[src/rtl/simple_lane_unpacker_pkg.sv]
// Shared types and constants for the lane unpacker.
package simple_lane_pkg;

    localparam int DATA_WIDTH_DEF = 8;
    localparam int WORD_WIDTH_DEF = 32;

    typedef enum logic {
        IDLE = 1'b0,
        SEND = 1'b1
    } unpack_state_e;

    function automatic int num_lanes(input int word_w, input int data_w);
        return word_w / data_w;
    endfunction

endpackage

[src/rtl/simple_lane_unpacker_lane_find_next.sv]
// Priority encoder: finds the first non-zero lane at or above start, and
// reports whether another non-zero lane exists above the one found.
module lane_find_next #(
    parameter int DATA_WIDTH = 8,
    parameter int NUM_LANES  = 4,
    parameter int LANE_W     = 2
) (
    input  logic [NUM_LANES*DATA_WIDTH-1:0] word,
    input  logic [LANE_W:0]                 start,
    output logic [LANE_W-1:0]               idx,
    output logic                            found,
    output logic                            more_after
);

    // Scan lanes low to high; the first hit wins, any later hit sets more_after.
    always_comb begin
        idx        = '0;
        found      = 1'b0;
        more_after = 1'b0;
        for (int i = 0; i < NUM_LANES; i++) begin
            if ((i >= int'(start)) && (word[i*DATA_WIDTH +: DATA_WIDTH] != '0)) begin
                if (found) begin
                    more_after = 1'b1;
                end else begin
                    idx   = LANE_W'(i);
                    found = 1'b1;
                end
            end
        end
    end

endmodule

[src/rtl/simple_lane_unpacker.sv]
// Unpacks one WORD_WIDTH word into DATA_WIDTH lanes, lane 0 first, over
// valid/ready on both sides. One word in flight; a new word may be accepted
// on the cycle the last lane retires so consecutive words have no bubble.
// Optional feature macro: SIMPLE_LANE_UNPACKER_ZERO_SKIP_EN (skip all-zero lanes).
//
// state | meaning
// IDLE  | no word held, ready for input
// SEND  | word_q held, lane_q selects the lane on the output
module simple_lane_unpacker
    import simple_lane_pkg::*;
#(
    parameter  int DATA_WIDTH = DATA_WIDTH_DEF,
    parameter  int WORD_WIDTH = WORD_WIDTH_DEF,
    localparam int NUM_LANES  = num_lanes(WORD_WIDTH, DATA_WIDTH),
    localparam int LANE_W     = (NUM_LANES > 1) ? $clog2(NUM_LANES) : 1
) (
    input  logic                  clk,
    input  logic                  rst_n,
    input  logic                  in_valid,
    output logic                  in_ready,
    input  logic [WORD_WIDTH-1:0] in_word,
    output logic                  out_valid,
    input  logic                  out_ready,
    output logic [DATA_WIDTH-1:0] out_data,
    output logic [LANE_W-1:0]     out_lane,
    output logic                  out_last
);

    unpack_state_e         state_q, state_d;
    logic [WORD_WIDTH-1:0] word_q, word_d;
    logic [LANE_W-1:0]     lane_q, lane_d;

    logic                  out_hs;
    logic                  in_hs;
    logic                  last;
    logic [LANE_W-1:0]     load_idx;
    logic                  load_nonempty;
    logic [LANE_W-1:0]     adv_idx;

`ifdef SIMPLE_LANE_UNPACKER_ZERO_SKIP_EN
    logic adv_found;
    logic adv_more;
    logic load_more;
    logic unused_find;

    // First non-zero lane of the incoming word; none found means an empty word.
    lane_find_next #(
        .DATA_WIDTH (DATA_WIDTH),
        .NUM_LANES  (NUM_LANES),
        .LANE_W     (LANE_W)
    ) u_find_load (
        .word       (in_word),
        .start      ('0),
        .idx        (load_idx),
        .found      (load_nonempty),
        .more_after (load_more)
    );

    // Next non-zero lane above the current one; none found means this lane is last.
    lane_find_next #(
        .DATA_WIDTH (DATA_WIDTH),
        .NUM_LANES  (NUM_LANES),
        .LANE_W     (LANE_W)
    ) u_find_adv (
        .word       (word_q),
        .start      ({1'b0, lane_q} + (LANE_W+1)'(1)),
        .idx        (adv_idx),
        .found      (adv_found),
        .more_after (adv_more)
    );

    assign last        = !adv_found;
    assign unused_find = ^{load_more, adv_more};
`else
    assign load_idx      = '0;
    assign load_nonempty = 1'b1;
    assign adv_idx       = lane_q + LANE_W'(1);
    assign last          = (lane_q == LANE_W'(NUM_LANES - 1));
`endif

    assign out_valid = (state_q == SEND);
    assign out_lane  = lane_q;
    assign out_last  = out_valid && last;
    assign out_hs    = out_valid && out_ready;
    assign in_ready  = (state_q == IDLE) || (out_hs && last);
    assign in_hs     = in_valid && in_ready;

    // Lane select mux, driven purely from registers.
    always_comb begin
        out_data = '0;
        for (int i = 0; i < NUM_LANES; i++) begin
            if (lane_q == LANE_W'(i)) begin
                out_data = word_q[i*DATA_WIDTH +: DATA_WIDTH];
            end
        end
    end

    // Next-state: load on input handshake, advance on output handshake.
    always_comb begin
        state_d = state_q;
        word_d  = word_q;
        lane_d  = lane_q;
        case (state_q)
            IDLE: begin
                if (in_hs) begin
                    word_d  = in_word;
                    lane_d  = load_idx;
                    state_d = load_nonempty ? SEND : IDLE;
                end
            end
            SEND: begin
                if (out_hs) begin
                    if (!last) begin
                        lane_d = adv_idx;
                    end else if (in_hs) begin
                        word_d  = in_word;
                        lane_d  = load_idx;
                        state_d = load_nonempty ? SEND : IDLE;
                    end else begin
                        state_d = IDLE;
                    end
                end
            end
            default: state_d = IDLE;
        endcase
    end

    // State registers; reset discards any word in flight.
    always_ff @(posedge clk or negedge rst_n) begin
        if (!rst_n) begin
            state_q <= IDLE;
            word_q  <= '0;
            lane_q  <= '0;
        end else begin
            state_q <= state_d;
            word_q  <= word_d;
            lane_q  <= lane_d;
        end
    end

endmodule

[config.mk]
export PLATFORM = ihp-sg13g2
export DESIGN_NAME = simple_lane_unpacker
export DESIGN_NICKNAME = d
export VERILOG_FILES = /design/src/rtl/simple_lane_unpacker_pkg.sv /design/src/rtl/simple_lane_unpacker_lane_find_next.sv /design/src/rtl/simple_lane_unpacker.sv
export SDC_FILE = /design/constraint.sdc
export NUM_CORES = 1
export LEC_CHECK = 0
export ABC_AREA = 1
export BUFFER_PORTS_ARGS = -buffer_cell sg13g2_buf_2
export CORE_AREA = 20 20 104 107
export CTS_CLUSTER_DIAMETER = 100
export DETAILED_ROUTE_END_ITERATION = 8
export DIE_AREA = 0 0 124 127
export MAX_ROUTING_LAYER = Metal4
export PLACE_DENSITY = 0.7
export SLEW_MARGIN = 20
export SYNTH_ARGS = -nofsm -noshare
export SYNTH_HDL_FRONTEND = slang
export SYNTH_SLANG_ARGS = --single-unit
[constraint.sdc]
create_clock -name clk -period 1.7 [get_ports clk]
set_input_delay 0.17 -clock clk [delete_from_list [all_inputs] [get_ports clk]]
set_output_delay 0.17 -clock clk [all_outputs]
set_load 0.01 [all_outputs]
==> results of run 1 <==
-- area by class of cell --
class	instances	share of cell area, %
Clock buffer	9	3.528
Clock inverter	5	0.7349
Inverter	6	0.8819
Multi-Input combinational cell	138	32.29
Sequential cell	35	46.30
Timing Repair Buffer	71	16.27
-- routing by layer --
metal	share of wire (%)	GRT usage, %	vias to the layer above	routed length [um]
Metal3	46	9.897	25	3114
Metal4	1.6	0	0	109
Metal5	0	-	-	0
Metal1	-	-	837	-
Metal2	53	16.03	689	3572
-- synth_stat cells --
| master | count |
|---|---|
| nand2_1 | 75 |
| dfrbpq_1 | 35 |
| nand4_1 | 32 |
| a22oi_1 | 16 |
| buf_1 | 10 |
| inv_1 | 6 |
| nor2_1 | 6 |
| a21oi_1 | 4 |
| buf_8 | 3 |
| nand2_2 | 2 |
| and2_1 | 1 |
| buf_2 | 1 |
| nand3_1 | 1 |
| o21ai_1 | 1 |
-- path summary, 6_finish.rpt --
| check | start | end | slack, ns |
|---|---|---|---|
| worst max register to register | out_lane[0] | word_q[1] | 0.52 |
| min in group asynchronous | rst_n | word_q[21] | 0.18 |
| worst min register to register | word_q[31] | word_q[31] | 0.29 |
| worst min-delay path | in_word[19] | word_q[19] | 0.12 |
| max in group asynchronous | rst_n | out_lane[0] | 1.02 |
| worst max-delay path | out_lane[0] | out_data[0] | 0.35 |
-- layout by cell type, fill, tap and decap left out --
cell type | Yosys | final
a21oi_1 | 4 | 4
a22oi_1 | 16 | 16
and2_1 | 1 | 1
buf_1 | 10 | 23
buf_2 | 1 | 48
buf_4 | 0 | 9
dfrbpq_1 | 35 | 35
inv_1 | 6 | 11
nand2_1 | 75 | 75
nand2_2 | 2 | 2
nand3_1 | 1 | 1
nand4_1 | 32 | 32
nor2_1 | 6 | 6
o21ai_1 | 1 | 1
-- critical path, cell delays in order, from the launching register on --
cell and delay, ns:
dfrbpq_1 0.24, inv_1 0.07, nor2_1 0.30, a22oi_1 0.16, nand2_1 0.08, buf_2 0.10
-- per-stage QoR --
step / power, uW / utilization, % / cells / hold slack (ns) / worst slack, ns
floorplan: 2287 / - / 193 / 0.2650 / 0.8483
global placement: 2651 / 51.04 / 250 / 0.2766 / 0.5488
detailed placement: 2673 / 51.04 / 250 / 0.2818 / 0.5326
CTS: 3072 / 53.32 / 264 / 0.1124 / 0.3518
global route: 3243 / 53.32 / 264 / 0.1047 / 0.2141
finish: 3046 / 53.32 / 264 / 0.1223 / 0.3497
-- kinds of logic (layout without fill, tap and decap cells) --
logic type	Yosys count	count (layout)
compound gates	21	21
buf+inv	20	91
flops	35	35
simple gates	117	117
-- flip-flops by register name (all words and copies together) (netlist names) --
signal,flops
out_lane,2
word_q,32
out_valid,1
-- where the power goes --
| part | internal, uW | switching (uW) |
|---|---|---|
| sequential | 1620 | 145 |
| combinational | 347 | 540 |
| clock | 203 | 196 |
| total | 2170 | 881 |
==> flow_metrics.tcl, run 1 <==
set metrics [dict create \
    status "complete, no violations" \
    drv_slew 0 \
    yosysUniqueCellTypes 14 \
    tightest_slew_ns 0.3707 \
    finClkSkew_ns 0.001348 \
    post_cts.repair.setup_buffers 0 \
    finish.net_count 297 \
    start_util_pct 44.57 \
    seq_area_frac_synth_pct 55.40 \
    drive_gt1_share_pct 22.35 \
    root_buffer "buf_4" \
    worstPathRequired_ns 1.53 \
    die_w_um 124 \
    synth_compound_area_share_pct 7.074 \
    fin_area_um2 3703 \
    drv_fanout 0 \
    wl_per_cell_um 25.74 \
    grt_pass1_vias 1660 \
    ys_warn_count 1 \
    worstPathArrival_ns 1.18 \
    rsz0062_at_grt "no" \
    num_rows 22 \
    hold_depth 3 \
    cp-end-kind "output pin" \
    worstSetupStartpointType "register" \
    gr-total-overflow 0 \
    cts.clk_slew.worst_paths_ns 0.04 \
    drt_iter0_drc 68 \
    crit_type "reg2out" \
    synth_top_area_share_pct 55.40 \
    syn-instance-count 193 \
    num-fill-cells 432 \
    cts_hold_buffers 0 \
    powerDensity_nw_per_um2 822.6 \
    vdd_drop_max_uv 13470 \
    finalSetupViolCount 0 \
    gp_congestion 0.6519 \
    final-seq-area_um2 1715 \
    dp_hpwl_mm 5.355 \
    grt_max_degree 9 \
    power_leakage_uw 0.2165 \
    synth-xor-area-share_pct 0 \
    period_needed_ns 1.350 \
    drtAntennaViolNets 0 \
    vias 1551 \
    io_pins 49 \
    clock_latency_ns 0.22 \
    port_buffers 48 \
    groute.usage.overall_pct 8.780 \
    fin_setup_tns_ns 0 \
    multiInputGateArea_um2 1196 \
    cts_max_path_buffers 2 \
    synth_comb_area_leader "simple AND/OR/NAND/NOR gates" \
    nWellTaps 0 \
    cts.sinks 35 \
    syn_to_final_growth_pct 19.64 \
    viasPerCell 5.875 \
    ys_top_cells_by_area "dfrbpq_1, nand2_1, nand4_1" \
    cts_tree "done" \
    antenna_found_initial 0 \
    yosysTopAreaCell "dfrbpq_1" \
    dieArea_um2 15750 \
    slew-limit-headroom_pct 85.21 \
    crit_fanout 8 \
    dr.pass1.iters 4 \
    drc 0 \
    synthMuxAreaShare_pct 0 \
    cts_inserted_buffers 9 \
    fmax_ghz 0.7406 \
    grt_pass1_wl_mm 10.77 \
    worstHoldPathType "in2reg" \
    period_share_pct 79.43 \
    fp.dieH_um 127 \
    yosys.area_share.simple_pct 31.54 \
    r2r_cells 6 \
    cts_resized 0 \
    wl_mm 6.796 \
    cap_violations 0 \
    cts.htree.levels 3 \
    syn_nets 229 \
    netlist_area_um2 3095 \
    fp.coreArea_um2 6946 \
    avgSynthCellArea_um2 16.04 \
    synth-seq-cells 35 \
    finalHoldViolCount 0 \
    post_dp_cell_area_um2 3545 \
    diodes 0 \
]
Power figures use the tool's default switching activity.
==> run 2, diff against run 1 <==
ABC_AREA = 0   (was 1)
CORE_AREA = 20 20 101 104   (was 20 20 104 107)
DIE_AREA = 0 0 121 124   (was 0 0 124 127)
clock period = 1.3 ns   (was 1.7 ns; I/O delays follow)
==> flow_metrics.tcl, run 2 <==
set metrics [dict create \
    ys_warn_count 1 \
    top_register "word_q" \
    post_cts.repair.setup_buffers 0 \
    synth.most_common_cell "dfrbpq_1" \
    port_buffers 48 \
    worstSetupStartpointType "register" \
    cts_resized 0 \
    p_clk_share_pct 12.0 \
    internal_power_uw 3289 \
    netlist_area_um2 2830 \
    grt_pass1_vias 1155 \
    period_share_pct 92.03 \
    yosysTopAreaCell "dfrbpq_1" \
    drv_slew 0 \
    whs_ns 0.09894 \
    use_metal3_pct 9.146 \
    cts_tree "done" \
    metal4_usage_pct 0 \
    worstPathRequired_ns 1.17 \
    power_leakage_uw 0.2063 \
    top_usage_layer "Metal2" \
    finalHoldViolCount 0 \
    worstPathArrival_ns 1.07 \
    p_seq_share_pct 56.3 \
    die_w_um 121 \
    start_util_pct 44.22 \
    yosysUniqueCellTypes 16 \
    ys.flop_type "dfrbpq_1" \
    avgSynthCellArea_um2 29.48 \
    combPwrFrac_pct 31.8 \
    hold_depth 2 \
    cp-end-kind "output pin" \
    fp.dieH_um 124 \
    viasPerCell 5.750 \
    dr.pass1.iters 4 \
    fmax_ghz 0.8359 \
    vias 966 \
    sw_frac_of_total_pct 21.65 \
    antenna_found_initial 0 \
    clock_latency_ns 0.22 \
    finalSetupViolCount 0 \
    r2r_cells 5 \
    nWellTaps 0 \
    worstHoldPathType "in2reg" \
    tightest_slew_ns 0.2883 \
    synth_top_area_share_pct 60.58 \
    drt_iter0_drc 20 \
    cts_inserted_buffers 9 \
    synth_commonest_cells "dfrbpq_1, mux2_1, mux4_1, nand2_1, buf_8" \
    synth-seq-cells 35 \
    syn_to_final_growth_pct 21.92 \
    crit_fanout 8 \
    slew-limit-headroom_pct 88.50 \
    switchingPower_uw 908.7 \
    vdd_drop_max_uv 5073 \
    dp_hpwl_mm 4.117 \
    final_common_cell "buf_2" \
    cts.clk_slew.worst_paths_ns 0.04 \
    fp.coreArea_um2 6401 \
    grt_pass1_wl_mm 7.790 \
    io_pins 49 \
    seq_area_frac_synth_pct 60.58 \
    syn-instance-count 96 \
    status "complete, no violations" \
    drc 0 \
    cts.sinks 35 \
    wl_mm 5.063 \
    ys_top_cells_by_area "dfrbpq_1, mux2_1, mux4_1" \
    wl_per_cell_um 30.14 \
    crit_type "reg2out" \
    drtAntennaViolNets 0 \
    drive_gt1_share_pct 36.31 \
    diodes 0 \
    cts.htree.levels 3 \
    root_buffer "buf_4" \
    finish.net_count 201 \
    num_rows 21 \
    largest_reg_flops 32 \
    period_needed_ns 1.196 \
    grt_max_degree 9 \
    gr-total-overflow 0 \
    grt_use_metal2_pct 10.57 \
    rsz0062_at_grt "no" \
    powerDensity_nw_per_um2 1216 \
    num-fill-cells 341 \
    layout_common_cells "buf_2, dfrbpq_1, mux2_1, buf_1, buf_4" \
    fin_setup_tns_ns 0 \
    drv_fanout 0 \
    finClkSkew_ns 0.003476 \
    syn_nets 132 \
    cts_max_path_buffers 2 \
    gp_congestion 0.7073 \
    dieArea_um2 15000 \
    groute.usage.overall_pct 6.781 \
    cts_hold_buffers 0 \
    cap_violations 0 \
]
run 2: cell count changes after synthesis, moves of 2 or more:
cell     before  now
a22oi_1      16    0
nand2_2       2    0
nand2_1      75    5
a21oi_1       4    1
nand4_1      32    0
mux2_1        0   32
buf_1        10    1
nor2_1        6    0
mux4_1        0    8
inv_1         6    2
run 2: worst max-delay path: stages, from the launching register on:
cell	delay, ns
dfrbpq_1	0.19
buf_1	0.26
mux4_1	0.31
buf_2	0.10
run 2: final cells by class:
cell class	instances	area (um2)	share of cell area (%)
Clock buffer	9	130.6	3.785
Clock inverter	5	27.22	0.7886
Inverter	2	10.89	0.3155
Multi-Input combinational cell	54	1018	29.50
Sequential cell	35	1715	49.68
Timing Repair Buffer	63	549.8	15.93
run 2: metal layers:
metal	up-vias	wire [um]
Metal5	-	0
Metal2	429	2442
Metal1	533	-
Metal3	4	2593
Metal4	0	27
run 2: cells by family after synthesis:
family | share of synthesized area [%]
buf+inv | 3.462
flops | 60.58
xor+xnor | 0.5128
compound gates | 1.474
simple gates | 2.692
mux | 31.28
run 2: path summary, 6_finish.rpt:
path	start	end	slack [ns]
max reg2reg	out_lane[1]	word_q[25]	0.26
min	in_word[3]	word_q[3]	0.1
max	out_lane[0]	out_data[6]	0.10
min reg2reg	word_q[7]	word_q[7]	0.32
min in group asynchronous	rst_n	word_q[6]	0.15
max in group asynchronous	rst_n	word_q[11]	0.86
run 2: stage by stage:
stage          std cells  power, uW  setup WS [ns]  util (%)  area (um2)
6_report             168       4197         0.1036     53.91        3451
5_1_grt              168       4412        0.01516     53.91        3451
4_1_cts              168       4252        0.08684     53.91        3451
3_5_place_dp         154       3740         0.2543     51.45        3293
3_3_place_gp         154       3695         0.2924     51.45        3293
2_1_floorplan         96       3271         0.3582         -        2830
run 2: power groups by stage:
stage	clock (uW)	sequential (uW)	combinational, uW
2_1_floorplan	0	2330	941
3_3_place_gp	0	2370	1330
3_5_place_dp	0	2390	1350
4_1_cts	519	2370	1360
5_1_grt	562	2400	1450
6_report	502	2360	1330
==> run 3, diff against run 2 <==
PLACE_DENSITY = 0.71   (was 0.7)
==> flow_metrics.tcl, run 3 (synthesis gave the netlist of run 2 again) <==
set metrics [dict create \
    status "complete, no violations" \
    cts.clk_slew.worst_paths_ns 0.04 \
    power_leakage_uw 0.2056 \
    wl_metal3_mm 2.368 \
    min_from "in_word[27]" \
    period_share_pct 92.56 \
    final-seq-area_um2 1715 \
    worstPathArrival_ns 1.07 \
    worstSetupStartpointType "register" \
    cts_tree "done" \
    clock_latency_ns 0.22 \
    gr-total-overflow 0 \
    r2r-start "out_lane[0]" \
    finalSetupViolCount 0 \
    final_common_cell "buf_2" \
    worstHoldPathType "in2reg" \
    hold_depth 2 \
    nWellTaps 0 \
    drt-metal2-wl_mm 2.686 \
    drv_fanout 0 \
    syn_to_final_growth_pct 23.21 \
    r2r_slack_ns 0.11 \
    wl_per_cell_um 30.61 \
    io_pins 49 \
    wl_metal4_um 27 \
    drive_gt1_share_pct 37.35 \
    root_buffer "buf_4" \
    finalHoldViolCount 0 \
    num-fill-cells 346 \
    diodes 0 \
    dr.pass1.iters 4 \
    r2r_end "word_q[11]" \
    finish.net_count 199 \
    cts_max_path_buffers 2 \
    cp-end-kind "output pin" \
    cts_inserted_buffers 9 \
    fin_setup_tns_ns 0 \
    dp_hpwl_mm 4.046 \
    wl_mm 5.081 \
    top_register "word_q" \
    finClkSkew_ns 0.002351 \
    slew-limit-headroom_pct 90.98 \
    port_buffers 48 \
    rsz0062_at_grt "no" \
    cts.sinks 35 \
    crit_fanout 7 \
    antenna_found_initial 0 \
    drtAntennaViolNets 0 \
    start_util_pct 44.22 \
    drt_iter0_drc 45 \
    viasPerCell 5.813 \
    fp.coreArea_um2 6401 \
    crit_type "reg2out" \
    largest_reg_flops 32 \
    cts.htree.levels 3 \
    holdPathEnd "word_q[27]" \
    gp_congestion 0.6458 \
    num_rows 21 \
    vdd_drop_max_uv 6684 \
    drc 0 \
    grt_pass1_vias 1150 \
    worstPathRequired_ns 1.17 \
    multiInputGateArea_um2 1018 \
    fin_util_pct 54.48 \
    fmax_ghz 0.8310 \
    dieArea_um2 15000 \
    r2r_cells 4 \
    vias 965 \
    die_w_um 121 \
    finalNonFillerCells 166 \
    groute.usage.overall_pct 6.866 \
    fp.dieH_um 124 \
    period_needed_ns 1.203 \
    drv_slew 0 \
    grt_pass1_wl_mm 7.876 \
    layout_common_cells "buf_2, dfrbpq_1, mux2_1, buf_4, buf_1" \
    cap_violations 0 \
    tightest_slew_ns 0.2262 \
    dp_slack_ns 0.1256 \
    grt_max_degree 9 \
    setup_slack_ns 0.09667 \
    dpl.cell_count 152 \
    powerDensity_nw_per_um2 1212 \
]
## run 3: what timing repair did
item / CTS / global route
setup buffers: 0 / 0
resized for setup: 0 / 1
hold buffers: 0 / 0
setup endpoints to repair: 0 / 3
## run 3: how the worst max path moves through the flow
| stage | to | slack, ns | start | cells past startpoint |
|---|---|---|---|---|
| 2_1_floorplan | word_q[24] | 0.36 | out_lane[0] | 4 |
| 5_1_grt | out_data[3] | 0.006 | out_lane[1] | 4 |
| 3_5_place_dp | word_q[11] | 0.13 | out_lane[0] | 4 |
| 3_3_place_gp | word_q[21] | 0.17 | out_lane[0] | 4 |
| 4_1_cts | out_data[6] | 0.05 | out_lane[0] | 3 |
| 6_report | out_data[3] | 0.1 | out_lane[1] | 4 |
## run 3: final cells by class
class | instances | area share, %
clock buffer | 9 | 3.746
sequential | 35 | 49.17
multi-input combinational | 54 | 29.19
timing repair buffer | 61 | 16.81
clock inverter | 5 | 0.7804
inverter | 2 | 0.3122
## run 3: where the power goes
part / total [uW] / internal [uW] / switching (uW)
clock: 515 / 265 / 250
combinational: 1340 / 864 / 474
sequential: 2370 / 2180 / 190
total: 4230 / 3310 / 915
## run 3: through the flow
step	hold WS (ns)	area, um2	power, uW
CTS	0.09570	3482	4269
finish	0.1012	3487	4226
floorplan	0.2270	2830	3271
global placement	0.3087	3324	3711
global route	0.08332	3487	4441
detailed placement	0.3096	3324	3754
## run 3: routing by layer
layer / up-vias / part of all wire [%] / track usage [%]
Metal1: 527 / - / -
Metal2: 436 / 53 / 11.77
Metal3: 2 / 47 / 8.415
Metal4: 0 / 0.53 / 0
Metal5: - / 0 / -
## run 3: critical path: stages (launching register included)
cell and delay, ns:
dfrbpq_1 0.19, buf_1 0.21, buf_1 0.21, mux4_1 0.16, buf_2 0.09
